==> src/rtl/fwd_hazard_unit_pkg.sv <==
// Shared types and constants for the forwarding / load-use hazard controller.
package fwd_hazard_unit_pkg;

  localparam int DEFAULT_REG_AW = 3;
  // Tag rd field is sized for the widest supported register file; narrower
  // register addresses are zero-extended into it.
  localparam int TAG_RD_W = 8;

  localparam logic [1:0] SEL_RF    = 2'b00;
  localparam logic [1:0] SEL_EXMEM = 2'b01;
  localparam logic [1:0] SEL_MEMWB = 2'b10;

  typedef struct packed {
    logic                valid;
    logic [TAG_RD_W-1:0] rd;
    logic                reg_write;
    logic                mem_read;
  } stage_tag_t;

endpackage

==> src/rtl/fwd_hazard_unit_if.sv <==
// ID-stage request and EX-stage mux-select response bundle for fwd_hazard_unit.
interface fwd_hazard_unit_if
  import fwd_hazard_unit_pkg::*;
#(
  parameter int REG_AW = DEFAULT_REG_AW,
  parameter int CNT_W  = 16
);

  // No handshake: id_* describe the instruction in ID for the current cycle;
  // stall answers combinationally, fwd_sel_* answer one edge later (its EX cycle).
  logic              id_valid;
  logic [REG_AW-1:0] id_rs;
  logic [REG_AW-1:0] id_rt;
  logic [REG_AW-1:0] id_rd;
  logic              id_reg_write;
  logic              id_mem_read;
  logic              flush;
  logic [1:0]        fwd_sel_a;
  logic [1:0]        fwd_sel_b;
  logic              stall;
  logic [CNT_W-1:0]  stall_count;
  stage_tag_t        dbg_ex;
  stage_tag_t        dbg_mem;
  stage_tag_t        dbg_wb;

  modport master (
    output id_valid, id_rs, id_rt, id_rd, id_reg_write, id_mem_read, flush,
    input  fwd_sel_a, fwd_sel_b, stall, stall_count, dbg_ex, dbg_mem, dbg_wb
  );

  modport slave (
    input  id_valid, id_rs, id_rt, id_rd, id_reg_write, id_mem_read, flush,
    output fwd_sel_a, fwd_sel_b, stall, stall_count, dbg_ex, dbg_mem, dbg_wb
  );

endinterface

==> src/rtl/fwd_hazard_unit_pipe_tag_reg.sv <==
// One pipeline-stage destination tag; a bubble loads an all-zero (invalid) tag.
module pipe_tag_reg
  import fwd_hazard_unit_pkg::*;
(
  input  logic       clk,
  input  logic       rst,
  input  logic       bubble_i,
  input  stage_tag_t d_i,
  output stage_tag_t q_o
);

  stage_tag_t tag_q;

  always_ff @(posedge clk) begin
    if (rst || bubble_i) begin
      tag_q <= '0;
    end else begin
      tag_q <= d_i;
    end
  end

  assign q_o = tag_q;

endmodule

==> src/rtl/fwd_hazard_unit.sv <==
// Forwarding select and load-use stall generation for the EX-stage operand muxes.
module fwd_hazard_unit
  import fwd_hazard_unit_pkg::*;
#(
  parameter int REG_AW   = DEFAULT_REG_AW,
  parameter bit ZERO_REG = 1'b1,
  parameter int CNT_W    = 16
) (
  input  logic             clk,
  input  logic             rst,
  fwd_hazard_unit_if.slave hz
);

  stage_tag_t       id_tag;
  stage_tag_t       ex_q;
  stage_tag_t       mem_q;
  stage_tag_t       wb_q;
  logic             stall_w;
  logic             bubble;
  logic [1:0]       sel_a_q, sel_a_d;
  logic [1:0]       sel_b_q, sel_b_d;
  logic [CNT_W-1:0] cnt_q, cnt_d;

  function automatic logic tag_match(stage_tag_t t, logic [REG_AW-1:0] src);
    logic src_ok;
    src_ok = !ZERO_REG || (src != '0);
    return t.valid && t.reg_write && (t.rd == TAG_RD_W'(src)) && src_ok;
  endfunction

  // EX holds the youngest producer, so it is checked first.
  function automatic logic [1:0] next_sel(logic [REG_AW-1:0] src);
    if (tag_match(ex_q, src))       return SEL_EXMEM;
    else if (tag_match(mem_q, src)) return SEL_MEMWB;
    else                            return SEL_RF;
  endfunction

  always_comb begin
    id_tag           = '0;
    id_tag.valid     = hz.id_valid;
    id_tag.rd        = TAG_RD_W'(hz.id_rd);
    id_tag.reg_write = hz.id_reg_write;
    id_tag.mem_read  = hz.id_mem_read;
  end

  assign stall_w = !hz.flush && hz.id_valid && ex_q.mem_read &&
                   (tag_match(ex_q, hz.id_rs) || tag_match(ex_q, hz.id_rt));
  assign bubble  = stall_w || hz.flush;

  always_comb begin
    sel_a_d = bubble ? SEL_RF : next_sel(hz.id_rs);
    sel_b_d = bubble ? SEL_RF : next_sel(hz.id_rt);
    cnt_d   = cnt_q;
    if (stall_w && (cnt_q != '1)) cnt_d = cnt_q + CNT_W'(1);
  end

  always_ff @(posedge clk) begin
    if (rst) begin
      sel_a_q <= SEL_RF;
      sel_b_q <= SEL_RF;
      cnt_q   <= '0;
    end else begin
      sel_a_q <= sel_a_d;
      sel_b_q <= sel_b_d;
      cnt_q   <= cnt_d;
    end
  end

  pipe_tag_reg u_ex  (.clk(clk), .rst(rst), .bubble_i(bubble), .d_i(id_tag), .q_o(ex_q));
  pipe_tag_reg u_mem (.clk(clk), .rst(rst), .bubble_i(1'b0),   .d_i(ex_q),   .q_o(mem_q));
  pipe_tag_reg u_wb  (.clk(clk), .rst(rst), .bubble_i(1'b0),   .d_i(mem_q),  .q_o(wb_q));

  assign hz.fwd_sel_a   = sel_a_q;
  assign hz.fwd_sel_b   = sel_b_q;
  assign hz.stall       = stall_w;
  assign hz.stall_count = cnt_q;
  assign hz.dbg_ex      = ex_q;
  assign hz.dbg_mem     = mem_q;
  assign hz.dbg_wb      = wb_q;

endmodule

==> src/flat_wrapper.sv <==
// flat-port wrapper written by rule: the top's interface ports become plain ports
module fwd_hazard_unit_flat import fwd_hazard_unit_pkg::*;
#(
  parameter int REG_AW   = DEFAULT_REG_AW,
  parameter bit ZERO_REG = 1'b1,
  parameter int CNT_W    = 16
)
  (clk, rst, hz_id_valid, hz_id_rs, hz_id_rt, hz_id_rd, hz_id_reg_write, hz_id_mem_read, hz_flush, hz_fwd_sel_a, hz_fwd_sel_b, hz_stall, hz_stall_count, hz_dbg_ex, hz_dbg_mem, hz_dbg_wb);
  fwd_hazard_unit_if #(.REG_AW(REG_AW), .CNT_W(CNT_W)) hz_i ();
  input  logic clk;
  input  logic rst;
  input wire logic [$bits(hz_i.id_valid)-1:0] hz_id_valid;
  input wire logic [$bits(hz_i.id_rs)-1:0] hz_id_rs;
  input wire logic [$bits(hz_i.id_rt)-1:0] hz_id_rt;
  input wire logic [$bits(hz_i.id_rd)-1:0] hz_id_rd;
  input wire logic [$bits(hz_i.id_reg_write)-1:0] hz_id_reg_write;
  input wire logic [$bits(hz_i.id_mem_read)-1:0] hz_id_mem_read;
  input wire logic [$bits(hz_i.flush)-1:0] hz_flush;
  output wire logic [$bits(hz_i.fwd_sel_a)-1:0] hz_fwd_sel_a;
  output wire logic [$bits(hz_i.fwd_sel_b)-1:0] hz_fwd_sel_b;
  output wire logic [$bits(hz_i.stall)-1:0] hz_stall;
  output wire logic [$bits(hz_i.stall_count)-1:0] hz_stall_count;
  output wire logic [$bits(hz_i.dbg_ex)-1:0] hz_dbg_ex;
  output wire logic [$bits(hz_i.dbg_mem)-1:0] hz_dbg_mem;
  output wire logic [$bits(hz_i.dbg_wb)-1:0] hz_dbg_wb;
  assign hz_i.id_valid = hz_id_valid;
  assign hz_i.id_rs = hz_id_rs;
  assign hz_i.id_rt = hz_id_rt;
  assign hz_i.id_rd = hz_id_rd;
  assign hz_i.id_reg_write = hz_id_reg_write;
  assign hz_i.id_mem_read = hz_id_mem_read;
  assign hz_i.flush = hz_flush;
  assign hz_fwd_sel_a = hz_i.fwd_sel_a;
  assign hz_fwd_sel_b = hz_i.fwd_sel_b;
  assign hz_stall = hz_i.stall;
  assign hz_stall_count = hz_i.stall_count;
  assign hz_dbg_ex = hz_i.dbg_ex;
  assign hz_dbg_mem = hz_i.dbg_mem;
  assign hz_dbg_wb = hz_i.dbg_wb;
  fwd_hazard_unit #(.REG_AW(REG_AW), .ZERO_REG(ZERO_REG), .CNT_W(CNT_W)) u_core (.clk(clk), .rst(rst), .hz(hz_i));
endmodule
==> config.mk <==
export PLATFORM = asap7
export DESIGN_NAME = fwd_hazard_unit_flat
export DESIGN_NICKNAME = d
export VERILOG_FILES = /design/src/rtl/fwd_hazard_unit_pkg.sv /design/src/rtl/fwd_hazard_unit_if.sv /design/src/rtl/fwd_hazard_unit_pipe_tag_reg.sv /design/src/rtl/fwd_hazard_unit.sv /design/src/flat_wrapper.sv
export SDC_FILE = /design/constraint.sdc
export NUM_CORES = 1
export LEC_CHECK = 0
export BUFFER_PORTS_ARGS = -buffer_cell BUFx2_ASAP7_75t_R
export CAP_MARGIN = 0
export CELL_PAD_IN_SITES_DETAIL_PLACEMENT = 0
export CELL_PAD_IN_SITES_GLOBAL_PLACEMENT = 1
export CORE_MARGIN = 1.2
export CORE_UTILIZATION = 36
export CORNER = TC
export DETAILED_ROUTE_END_ITERATION = 16
export GPL_TIMING_DRIVEN = 0
export PLACE_DENSITY = 0.8
export SLEW_MARGIN = 40
export SYNTH_ARGS = -nofsm -noshare
export SYNTH_HDL_FRONTEND = slang
export SYNTH_SLANG_ARGS = --single-unit
==> constraint.sdc <==
# times in ps, capacitances in fF
create_clock -name clk -period 270 [get_ports clk]
set_clock_uncertainty 5 [all_clocks]
set_input_delay 27 -clock clk [delete_from_list [all_inputs] [get_ports clk]]
set_output_delay 27 -clock clk [all_outputs]
set_load 1 [all_outputs]
==> impl_metrics.yaml, run 1 <==
sta:
  slew_headroom_pct: 81.0
  hold_violations: 0
  slew_viol_final: 0
  max_slew.worst_pin.slew_ps: 60.9
  rsz0062_at_grt: "yes"
  setup_viol: 27
  layout_setup_ws_ps: -29.6
  period_needed_ps: 300
  period_share_pct: 111
  max_freq_mhz: 3340
yosys:
  yosysSeqAreaShare_pct: 39.0
  syn_inst: 231
  synthTopCellsByCount: "INVx1 (44), DFFHQNx1 (38), BUFx2 (20)"
  synth.area.top_cells: "DFFHQNx1 (39%), INVx1 (6.8%), NOR2x1 (5.9%)"
  ys_ff_latch: 38
  synth-async-reset-ratio_pct: 0
  ys_types: 33
  yosys.area.top_type: "DFFHQNx1"
  synth.most_common_cell: "INVx1"
  yosys_warnings: 1
  synth_top_area_share_pct: 39.0
  avgSynthCellArea_um2: 0.123
  synth-main-ff-cell: "DFFHQNx1"
  syn-cell-area_um2: 28.4
cts:
  cts_buffer_depth: 2
  worstSkewPairLatency_ps: 54
  cts_tree: "done"
  clock-root-buffer: "BUFx2"
  cts.sink_count: 38
  cts.clk_slew.worst_paths_ps: 34
  numCtsBuffers: 5
  h-tree-depth: 2
drt:
  routed_wirelength_um: 644
  ant_nets: 0
  drtPass1Iterations: 4
  drtIter0Drc: 50
  drt-m2-wl_um: 246
  via_count: 2307
  drc_errors: 0
  wl_m4_um: 64
  avgRoutedWirePerCell_um: 1.57
  viasPerCell: 5.63
  wl_m3_um: 287
setup_path:
  cp-start-kind: "flip-flop"
  startpoint: "u_core.u_ex.q_o[4]"
  crit_arrival_ps: 268
  crit_chain: "XOR2x2, AND4x2, AO22x2, AND2x4, BUFx6f"
  crit_type: "reg -> out"
  r2r-start: "u_core.u_ex.q_o[4]"
  slowest_delay_ps: 73
  cp_slowest_cell: "DFFHQNx2"
  required_ps: 238
  r2r_slack_ps: -28
  endpoint_kind: "primary output"
  cp_max_fo: 3
place:
  place_congestion: 0.523
  place_area_um2: 34.9
  dp.cells: 362
  dp_hpwl_um: 461
  pre_cts_slack_ps: -30.8
  portBuffers: 53
finish:
  layout-drive-gt1-share_pct: 49.1
  area_growth_pct: 41.6
  fin_cells: 410
  nets: 361
  utilization_pct: 52.9
  num-fill-cells: 441
  fin_area_um2: 40.2
  diodes: 0
power_and_ir_drop:
  finalPower_mw: 0.290
  p_leak_nw: 41.9
  vdd_drop_max_mv: 1.64
  p_per_area_mw_per_mm2: 7210
job:
  cap_violations: 0
floorplan:
  die_h_um: 11.3
  top_level_ports: 69
  start_util_pct: 37.3
  num_rows: 32
  fp.dieArea_um2: 127
  core_um2: 76.0
  dieWidth_um: 11.3
hold_path:
  holdCritPathClass: "in -> reg"
  holdCritStartpoint: "hz_id_rt[0]"
grt:
  grt_pass1_wl_mm: 1.02
  grt_max_degree: 12
  grt_pass1_vias: 2218
  gr-usage-all-layers_pct: 6.31
  grt_overflow: 0
outcome:
  violations: "negative setup slack"
  outcome: "complete, but fails checks"
## per-layer routing
layer  share of wire, %  track usage (%)  vias to the layer above
M1                    -                -                      969
M2                   38             12.7                     1164
M3                   45             12.0                      134
M4                  9.9             2.76                       40
M5                  7.0             3.46                        0
M6                    0                0                        0
M7                    0                0                        -
## state kept, by name (all words and copies together) (netlist names)
name / cells
u_core.u_wb.q_o: 6
u_core.u_mem.q_o: 6
u_core.u_ex.q_o: 6
u_core.hz.stall_count: 16
u_core.hz.fwd_sel_b: 2
u_core.hz.fwd_sel_a: 2
## cells in the final DEF, fill, tap and decap left out, drive strengths merged, types with 7 or more instances in the layout
| cell | netlist | routed |
|---|---|---|
| TIELO | 1 | 15 |
| INV | 44 | 45 |
| OR5 | 9 | 9 |
| OR4 | 7 | 7 |
| AND2 | 10 | 10 |
| NOR2 | 19 | 19 |
| AO21 | 9 | 9 |
| BUF | 23 | 123 |
| OA211 | 8 | 8 |
| DFFHQN | 38 | 38 |
| AND3 | 11 | 11 |
## critical path: cells and delay by family, from the launching register on
kind                      cells  cell delay (ps)
AOI/OAI and AO/OA             1               29
xor gates and xnor gates      1               38
buffers and inverters         1               15
DFF                           1               73
and+or+nand+nor               2               59
## worst paths after layout
path,end,cells after the start
max,hz_stall,5
min,u_core.hz.fwd_sel_b[1],3
max reg2reg,u_core.hz.stall_count[8],8
min reg2reg,u_core.hz.stall_count[15],1
## report_power, final
| group | switching [mW] | leakage [nW] | internal (mW) | total (mW) |
|---|---|---|---|---|
| Clock | 0.0544 | 0.554 | 0.0272 | 0.0817 |
| Combinational | 0.0174 | 32.9 | 0.0210 | 0.0384 |
| Sequential | 0.00229 | 8.52 | 0.168 | 0.170 |
| Total | 0.0741 | 41.9 | 0.216 | 0.290 |
## cell type report
cell class                      count  area [um2]  area share, %
Sequential cell                    38        11.1           27.7
Clock inverter                      1      0.0729          0.181
Buffer                             22        1.87           4.64
Tie cell                           15       0.656           1.63
Timing Repair Buffer               95        8.00           19.9
Multi-Input combinational cell    125        14.2           35.4
Inverter                           44        1.92           4.79
Clock buffer                        6       0.481           1.20
Tap cell                           64        1.87           4.64
## metrics by stage
stage,hold WS (ps),TNS (ps)
4_1_cts,1.48,-472
5_1_grt,0.476,-751
3_5_place_dp,46.0,-354
2_1_floorplan,29.0,-53.9
6_report,2.62,-560
3_3_place_gp,45.8,-320
## logic make-up (layout without fill, tap and decap cells)
group,Yosys count,in the layout,synth area share [%]
xor gates and xnor gates,6,6,3.44
AOI/OAI and AO/OA,39,39,17.2
buffers and inverters,67,168,13.0
DFF,38,38,39.0
and+or+nand+nor,80,80,27.2
other,1,15,0.154
## timing repair
action                     4_1_cts  5_1_grt
hold endpoints to repair         7        1
hold buffers                    12        1
gates cloned                     2        0
resized for setup               19        6
setup buffers                   25        2
pin swaps                       16        6
setup endpoints to repair       27       27
Note: power is estimated with default switching activity, not from simulation.
==> run 2: changes to the inputs <==
--- a/config.mk
+++ b/config.mk
@@ -5,16 +5,16 @@
 export SDC_FILE = /design/constraint.sdc
 export NUM_CORES = 1
 export LEC_CHECK = 0
-export BUFFER_PORTS_ARGS = -buffer_cell BUFx2_ASAP7_75t_R
 export CAP_MARGIN = 0
 export CELL_PAD_IN_SITES_DETAIL_PLACEMENT = 0
 export CELL_PAD_IN_SITES_GLOBAL_PLACEMENT = 1
 export CORE_MARGIN = 1.2
-export CORE_UTILIZATION = 36
+export CORE_UTILIZATION = 30
 export CORNER = TC
 export DETAILED_ROUTE_END_ITERATION = 16
+export DONT_BUFFER_PORTS = 1
 export GPL_TIMING_DRIVEN = 0
-export PLACE_DENSITY = 0.8
+export PLACE_DENSITY = 0.6
 export SLEW_MARGIN = 40
 export SYNTH_ARGS = -nofsm -noshare
 export SYNTH_HDL_FRONTEND = slang
==> run 2 against run 1 <==
The run still ends with negative setup slack unresolved. Global-route usage down 0.92 points. Register-to-register slack better by 7 ps. Non-clock buffer count shrank 44. Wire length increased by 3.4%. Flip-flop and latch count is the same. Sequential share of layout area increased by 2.2 points. Combinational power decreased by 12%. Final cell count down 9.0%. First-iteration DRC count fell by 44%. Via count is 8.6% lower.
==> impl_metrics.yaml, run 2 (same netlist as run 1, synthesis figures left out) <==
floorplan:
  dieWidth_um: 12.1
  start_util_pct: 31.1
  fp.dieArea_um2: 147
  die_h_um: 12.1
  num_rows: 35
  top_level_ports: 69
  core_um2: 91.3
cts:
  cts.clk_slew.worst_paths_ps: 33
  cts.sink_count: 38
  clock-root-buffer: "BUFx2"
  worstSkewPairLatency_ps: 54
  cts_tree: "done"
  cts_buffer_depth: 2
  numCtsBuffers: 5
  h-tree-depth: 2
outcome:
  outcome: "complete, but fails checks"
  violations: "negative setup slack"
place:
  dp_hpwl_um: 489
  portBuffers: 0
  pre_cts_slack_ps: -31.0
  place_congestion: 0.549
  place_area_um2: 31.2
hold_path:
  holdCritPathClass: "in -> reg"
  hold_depth: 4
drt:
  ant_nets: 0
  drc_errors: 0
  drtIter0Drc: 28
  viasPerCell: 5.65
  routed_wirelength_um: 666
  drtPass1Iterations: 4
  avgRoutedWirePerCell_um: 1.79
  via_count: 2108
job:
  cap_violations: 0
setup_path:
  crit_arrival_ps: 264
  cp_max_fo: 5
  required_ps: 238
  endpoint_kind: "primary output"
  reg2reg_depth: 6
  crit_type: "reg -> out"
  cp-start-kind: "flip-flop"
sta:
  hold_violations: 0
  max_freq_mhz: 3370
  period_share_pct: 110
  tns_ps: -214
  setup_viol: 17
  slew_headroom_pct: 80.4
  layout_setup_ws_ps: -26.4
  slew_viol_final: 0
  max_slew.worst_pin.slew_ps: 62.7
  period_needed_ps: 296
  rsz0062_at_grt: "yes"
grt:
  grt_pass1_wl_mm: 1.01
  grt_pass1_vias: 2000
  grt_overflow: 0
  grt_max_degree: 12
  gr-usage-all-layers_pct: 5.40
power_and_ir_drop:
  p_per_area_mw_per_mm2: 8130
  vdd_drop_max_mv: 2.43
  finalPower_mw: 0.302
  p_leak_nw: 36.1
finish:
  layout-drive-gt1-share_pct: 41.6
  nets: 317
  utilization_pct: 40.7
  diodes: 0
  fin_area_um2: 37.2
  largest_reg_flops: 16
  area_growth_pct: 31.0
  final_cell_mix: "BUFx2 (53), INVx1 (44), DFFHQNx1 (36), NOR2x1 (19), BUFx3 (16)"
  layout_commonest_cell: "BUFx2"
run 2: worst paths after layout:
check | endpoint | from | slack (ps)
hold / removal | u_core.hz.fwd_sel_b[1] | hz_id_rt[2] | 4
setup reg to reg | u_core.hz.stall_count[12] | u_core.u_ex.q_o[4] | -21
hold reg to reg | u_core.u_wb.q_o[0] | u_core.u_mem.q_o[0] | 48
setup / recovery | hz_stall | u_core.u_ex.q_o[4] | -26
run 2: repair_timing:
action,4_1_cts,5_1_grt
pin swaps,15,11
setup buffers,16,7
resized for setup,9,8
gates cloned,1,0
hold buffers,25,2
endpoints found under the setup margin,27,24
endpoints found under the hold margin,18,2
run 2: routing by layer:
layer	wire (um)	up-vias	part of all wire, %	track usage [%]
M2	278	1074	42	12.4
M1	-	882	-	-
M6	0	0	0	0
M7	0	-	0	0
M3	278	110	42	9.39
M5	44	0	6.6	2.45
M4	64	42	9.6	2.43
run 2: cell type report:
class                           instances  area [um2]
Buffer                                 22        1.87
Timing Repair Buffer                   51        4.53
Tie cell                               15       0.656
Multi-Input combinational cell        125        14.3
Fill cell                             481        54.2
Inverter                               44        1.92
Sequential cell                        38        11.1
Clock buffer                            8       0.758
Tap cell                               70        2.04
run 2: per-stage QoR:
step,std cells,hold slack (ps)
floorplan,245,29.0
global placement,315,29.2
detailed placement,315,29.3
CTS,364,0.584
global route,373,2.11
finish,373,3.97
run 2: worst max-delay path: stages (launching register included):
cell and delay, ps:
DFFHQNx1 72, XOR2x2 41, AND4x2 39, AO22x2 34, AND2x4 25
run 2: power breakdown:
| group | switching, mW | leakage, nW | total, mW | internal, mW |
|---|---|---|---|---|
| Sequential | 0.00242 | 8.47 | 0.170 | 0.167 |
| Clock | 0.0542 | 0.853 | 0.0988 | 0.0446 |
| Combinational | 0.0152 | 26.8 | 0.0337 | 0.0185 |
==> run 3: changes to the inputs <==
--- a/config.mk
+++ b/config.mk
@@ -5,6 +5,7 @@
 export SDC_FILE = /design/constraint.sdc
 export NUM_CORES = 1
 export LEC_CHECK = 0
+export ABC_AREA = 1
 export CAP_MARGIN = 0
 export CELL_PAD_IN_SITES_DETAIL_PLACEMENT = 0
 export CELL_PAD_IN_SITES_GLOBAL_PLACEMENT = 1
==> run 3 against run 2 <==
The flow still finishes with violations (negative setup slack). Power is essentially flat. Critical path depth up 6. Die area is 15% higher. Highest routed layer unchanged. Via count is 0.28% higher. Cell area grew 14%. Sequential share of layout area fell by 3.7 points. Flip-flop and latch count did not move.
==> impl_metrics.yaml, run 3 <==
cts:
  cts.sink_count: 38
  h-tree-depth: 2
  worstSkewPairLatency_ps: 56
  numCtsBuffers: 5
  cts_buffer_depth: 2
  clock-root-buffer: "BUFx2"
  cts_tree: "done"
  cts.clk_slew.worst_paths_ps: 39
drt:
  via_count: 2114
  drtPass1Iterations: 3
  drtIter0Drc: 17
  viasPerCell: 5.05
  wl_m4_um: 72
  avgRoutedWirePerCell_um: 1.56
  routed_wirelength_um: 655
  drt-m2-wl_um: 223
  wl_m3_um: 324
  drc_errors: 0
  ant_nets: 0
setup_path:
  r2r_slack_ps: -7
  endpoint_kind: "flip-flop"
  crit_type: "reg -> reg"
  startpoint: "u_core.u_ex.q_o[3]"
  reg2reg_depth: 10
  cp_max_fo: 5
  crit_arrival_ps: 312
  r2r-start: "u_core.u_ex.q_o[3]"
  cp-start-kind: "flip-flop"
  required_ps: 305
  r2r_end: "u_core.hz.stall_count[0]"
finish:
  area_growth_pct: 25.7
  multi_input_area_um2: 18.3
  num-fill-cells: 547
  nets: 357
  fin_area_um2: 42.4
  diodes: 0
  layout_commonest_cell: "BUFx2"
  layout-drive-gt1-share_pct: 43.7
  utilization_pct: 39.3
  regArea_um2: 11.1
  final_cell_mix: "BUFx2 (46), INVx1 (42), DFFHQNx1 (38), NOR2x1 (29), NAND2x1 (25)"
  largest_reg_flops: 16
yosys:
  synth.most_common_cell: "INVx1"
  synthTopCellsByCount: "INVx1 (43), DFFHQNx1 (38), NOR2x1 (35)"
  synth_top_area_share_pct: 32.8
  synth-async-reset-ratio_pct: 0
  yosys_warnings: 1
  ys_ff_latch: 38
  yosys.area.top_type: "DFFHQNx1"
  avgSynthCellArea_um2: 0.125
  yosysSeqAreaShare_pct: 32.8
  syn-cell-area_um2: 33.8
  syn_inst: 269
  synth-main-ff-cell: "DFFHQNx1"
  synth.area.top_cells: "DFFHQNx1 (33%), NOR2x1 (9.1%), XOR2x2 (8.6%)"
  ys_types: 31
hold_path:
  hold_depth: 3
  holdCritPathClass: "in -> reg"
  hold_end: "u_core.u_mem.q_o[1]"
  holdCritStartpoint: "rst"
sta:
  max_slew.worst_pin.slew_ps: 67.2
  layout_setup_ws_ps: -6.88
  max_freq_mhz: 3610
  tns_ps: -75.2
  slew_viol_final: 0
  period_needed_ps: 277
  setup_viol: 14
  period_share_pct: 103
  slew_headroom_pct: 79.0
  hold_violations: 0
  rsz0062_at_grt: "yes"
floorplan:
  die_h_um: 13.0
  num_rows: 38
  dieWidth_um: 13.0
  core_um2: 108
  fp.dieArea_um2: 169
  top_level_ports: 69
  start_util_pct: 31.2
power_and_ir_drop:
  finalPower_mw: 0.303
  vdd_drop_max_mv: 2.38
  p_per_area_mw_per_mm2: 7140
  p_leak_nw: 40.2
place:
  place_congestion: 0.504
  portBuffers: 0
  place_area_um2: 36.7
  dp_hpwl_um: 489
  pre_cts_slack_ps: -24.9
job:
  cap_violations: 0
grt:
  grt_max_degree: 13
  grt_pass1_vias: 2038
  gr-usage-all-layers_pct: 4.87
  grt_overflow: 0
  grt_pass1_wl_mm: 1.01
outcome:
  outcome: "complete, but fails checks"
  violations: "negative setup slack"
## run 3: changes by cell type after synthesis, moves of 7 or more
| cell | change |
|---|---|
| AO21x1 | -7 |
| INVx2 | +8 |
| OR5x1 | -9 |
| NOR2x1 | +16 |
| NAND2x2 | +13 |
| XOR2x2 | +14 |
| AND3x1 | -9 |
| AND2x2 | -8 |
| NAND2x1 | +22 |
| AOI21x1 | +17 |
| OA211x2 | -7 |
## run 3: logic make-up (layout without fill, tap and decap cells)
| logic type | count (synthesis) | in the layout | synth area share [%] |
|---|---|---|---|
| AND/OR/NAND/NOR | 97 | 97 | 30.7 |
| buffers and inverters | 78 | 138 | 14.2 |
| flip-flops | 38 | 38 | 32.8 |
| AO/OA/AOI/OAI | 31 | 31 | 10.6 |
| XOR/XNOR | 24 | 24 | 11.6 |
| other | 1 | 15 | 0.130 |
## run 3: per-layer routing
| metal | GRT usage [%] | part of all wire, % |
|---|---|---|
| M2 | 8.46 | 34 |
| M3 | 10.2 | 49 |
| M4 | 3.24 | 11 |
| M5 | 1.89 | 5.5 |
| M6 | 0 | 0 |
| M7 | 0 | 0 |
## run 3: worst max path at each step
stage                     slack [ps]  cells after the start                         to
final                             -7                     10   u_core.hz.stall_count[0]
after global routing             -17                     10  u_core.hz.stall_count[14]
after CTS                        -12                      9   u_core.hz.stall_count[8]
after detailed placement         -25                     10   u_core.hz.stall_count[1]
after global placement           -25                     10   u_core.hz.stall_count[8]
after floorplan                   -4                     10   u_core.hz.stall_count[0]
## run 3: critical path: stages (launching register included)
cell and delay, ps:
DFFHQNx1 60, BUFx6f 22, XNOR2x1 24, NOR2x2 17
NAND3x2 15, AOI21x1 29, NAND2x2 23, BUFx6f 22
BUFx12f 19, NAND2x2 9, AOI21x1 11
## run 3: what timing repair did
action / in CTS / in global routing
gates cloned: 1 / 2
endpoints found under the setup margin: 23 / 26
hold endpoints to repair: 15 / 1
pin swaps: 1 / 17
setup buffers: 19 / 7
gates resized for setup: 7 / 15
hold buffers: 22 / 1
## run 3: area by class of cell
cell class	count	area share, %
well taps	76	5.23
repair buffers	52	10.9
flip-flops and latches	38	26.1
clock inverters	2	0.344
tie cells	15	1.55
clock buffers	6	1.13
multi-input cells	152	43.2
plain buffers	24	5.43
inverters	54	6.15
## run 3: through the flow
step | hold WS, ps | instances
6_report | 3.84 | 419
4_1_cts | 0.148 | 409
2_1_floorplan | 27.2 | 283
3_3_place_gp | 27.8 | 359
5_1_grt | 2.51 | 419
3_5_place_dp | 27.8 | 359
## run 3: where the power goes
part | internal (mW) | switching (mW)
Clock | 0.0287 | 0.0602
Sequential | 0.167 | 0.00190
Combinational | 0.0226 | 0.0221
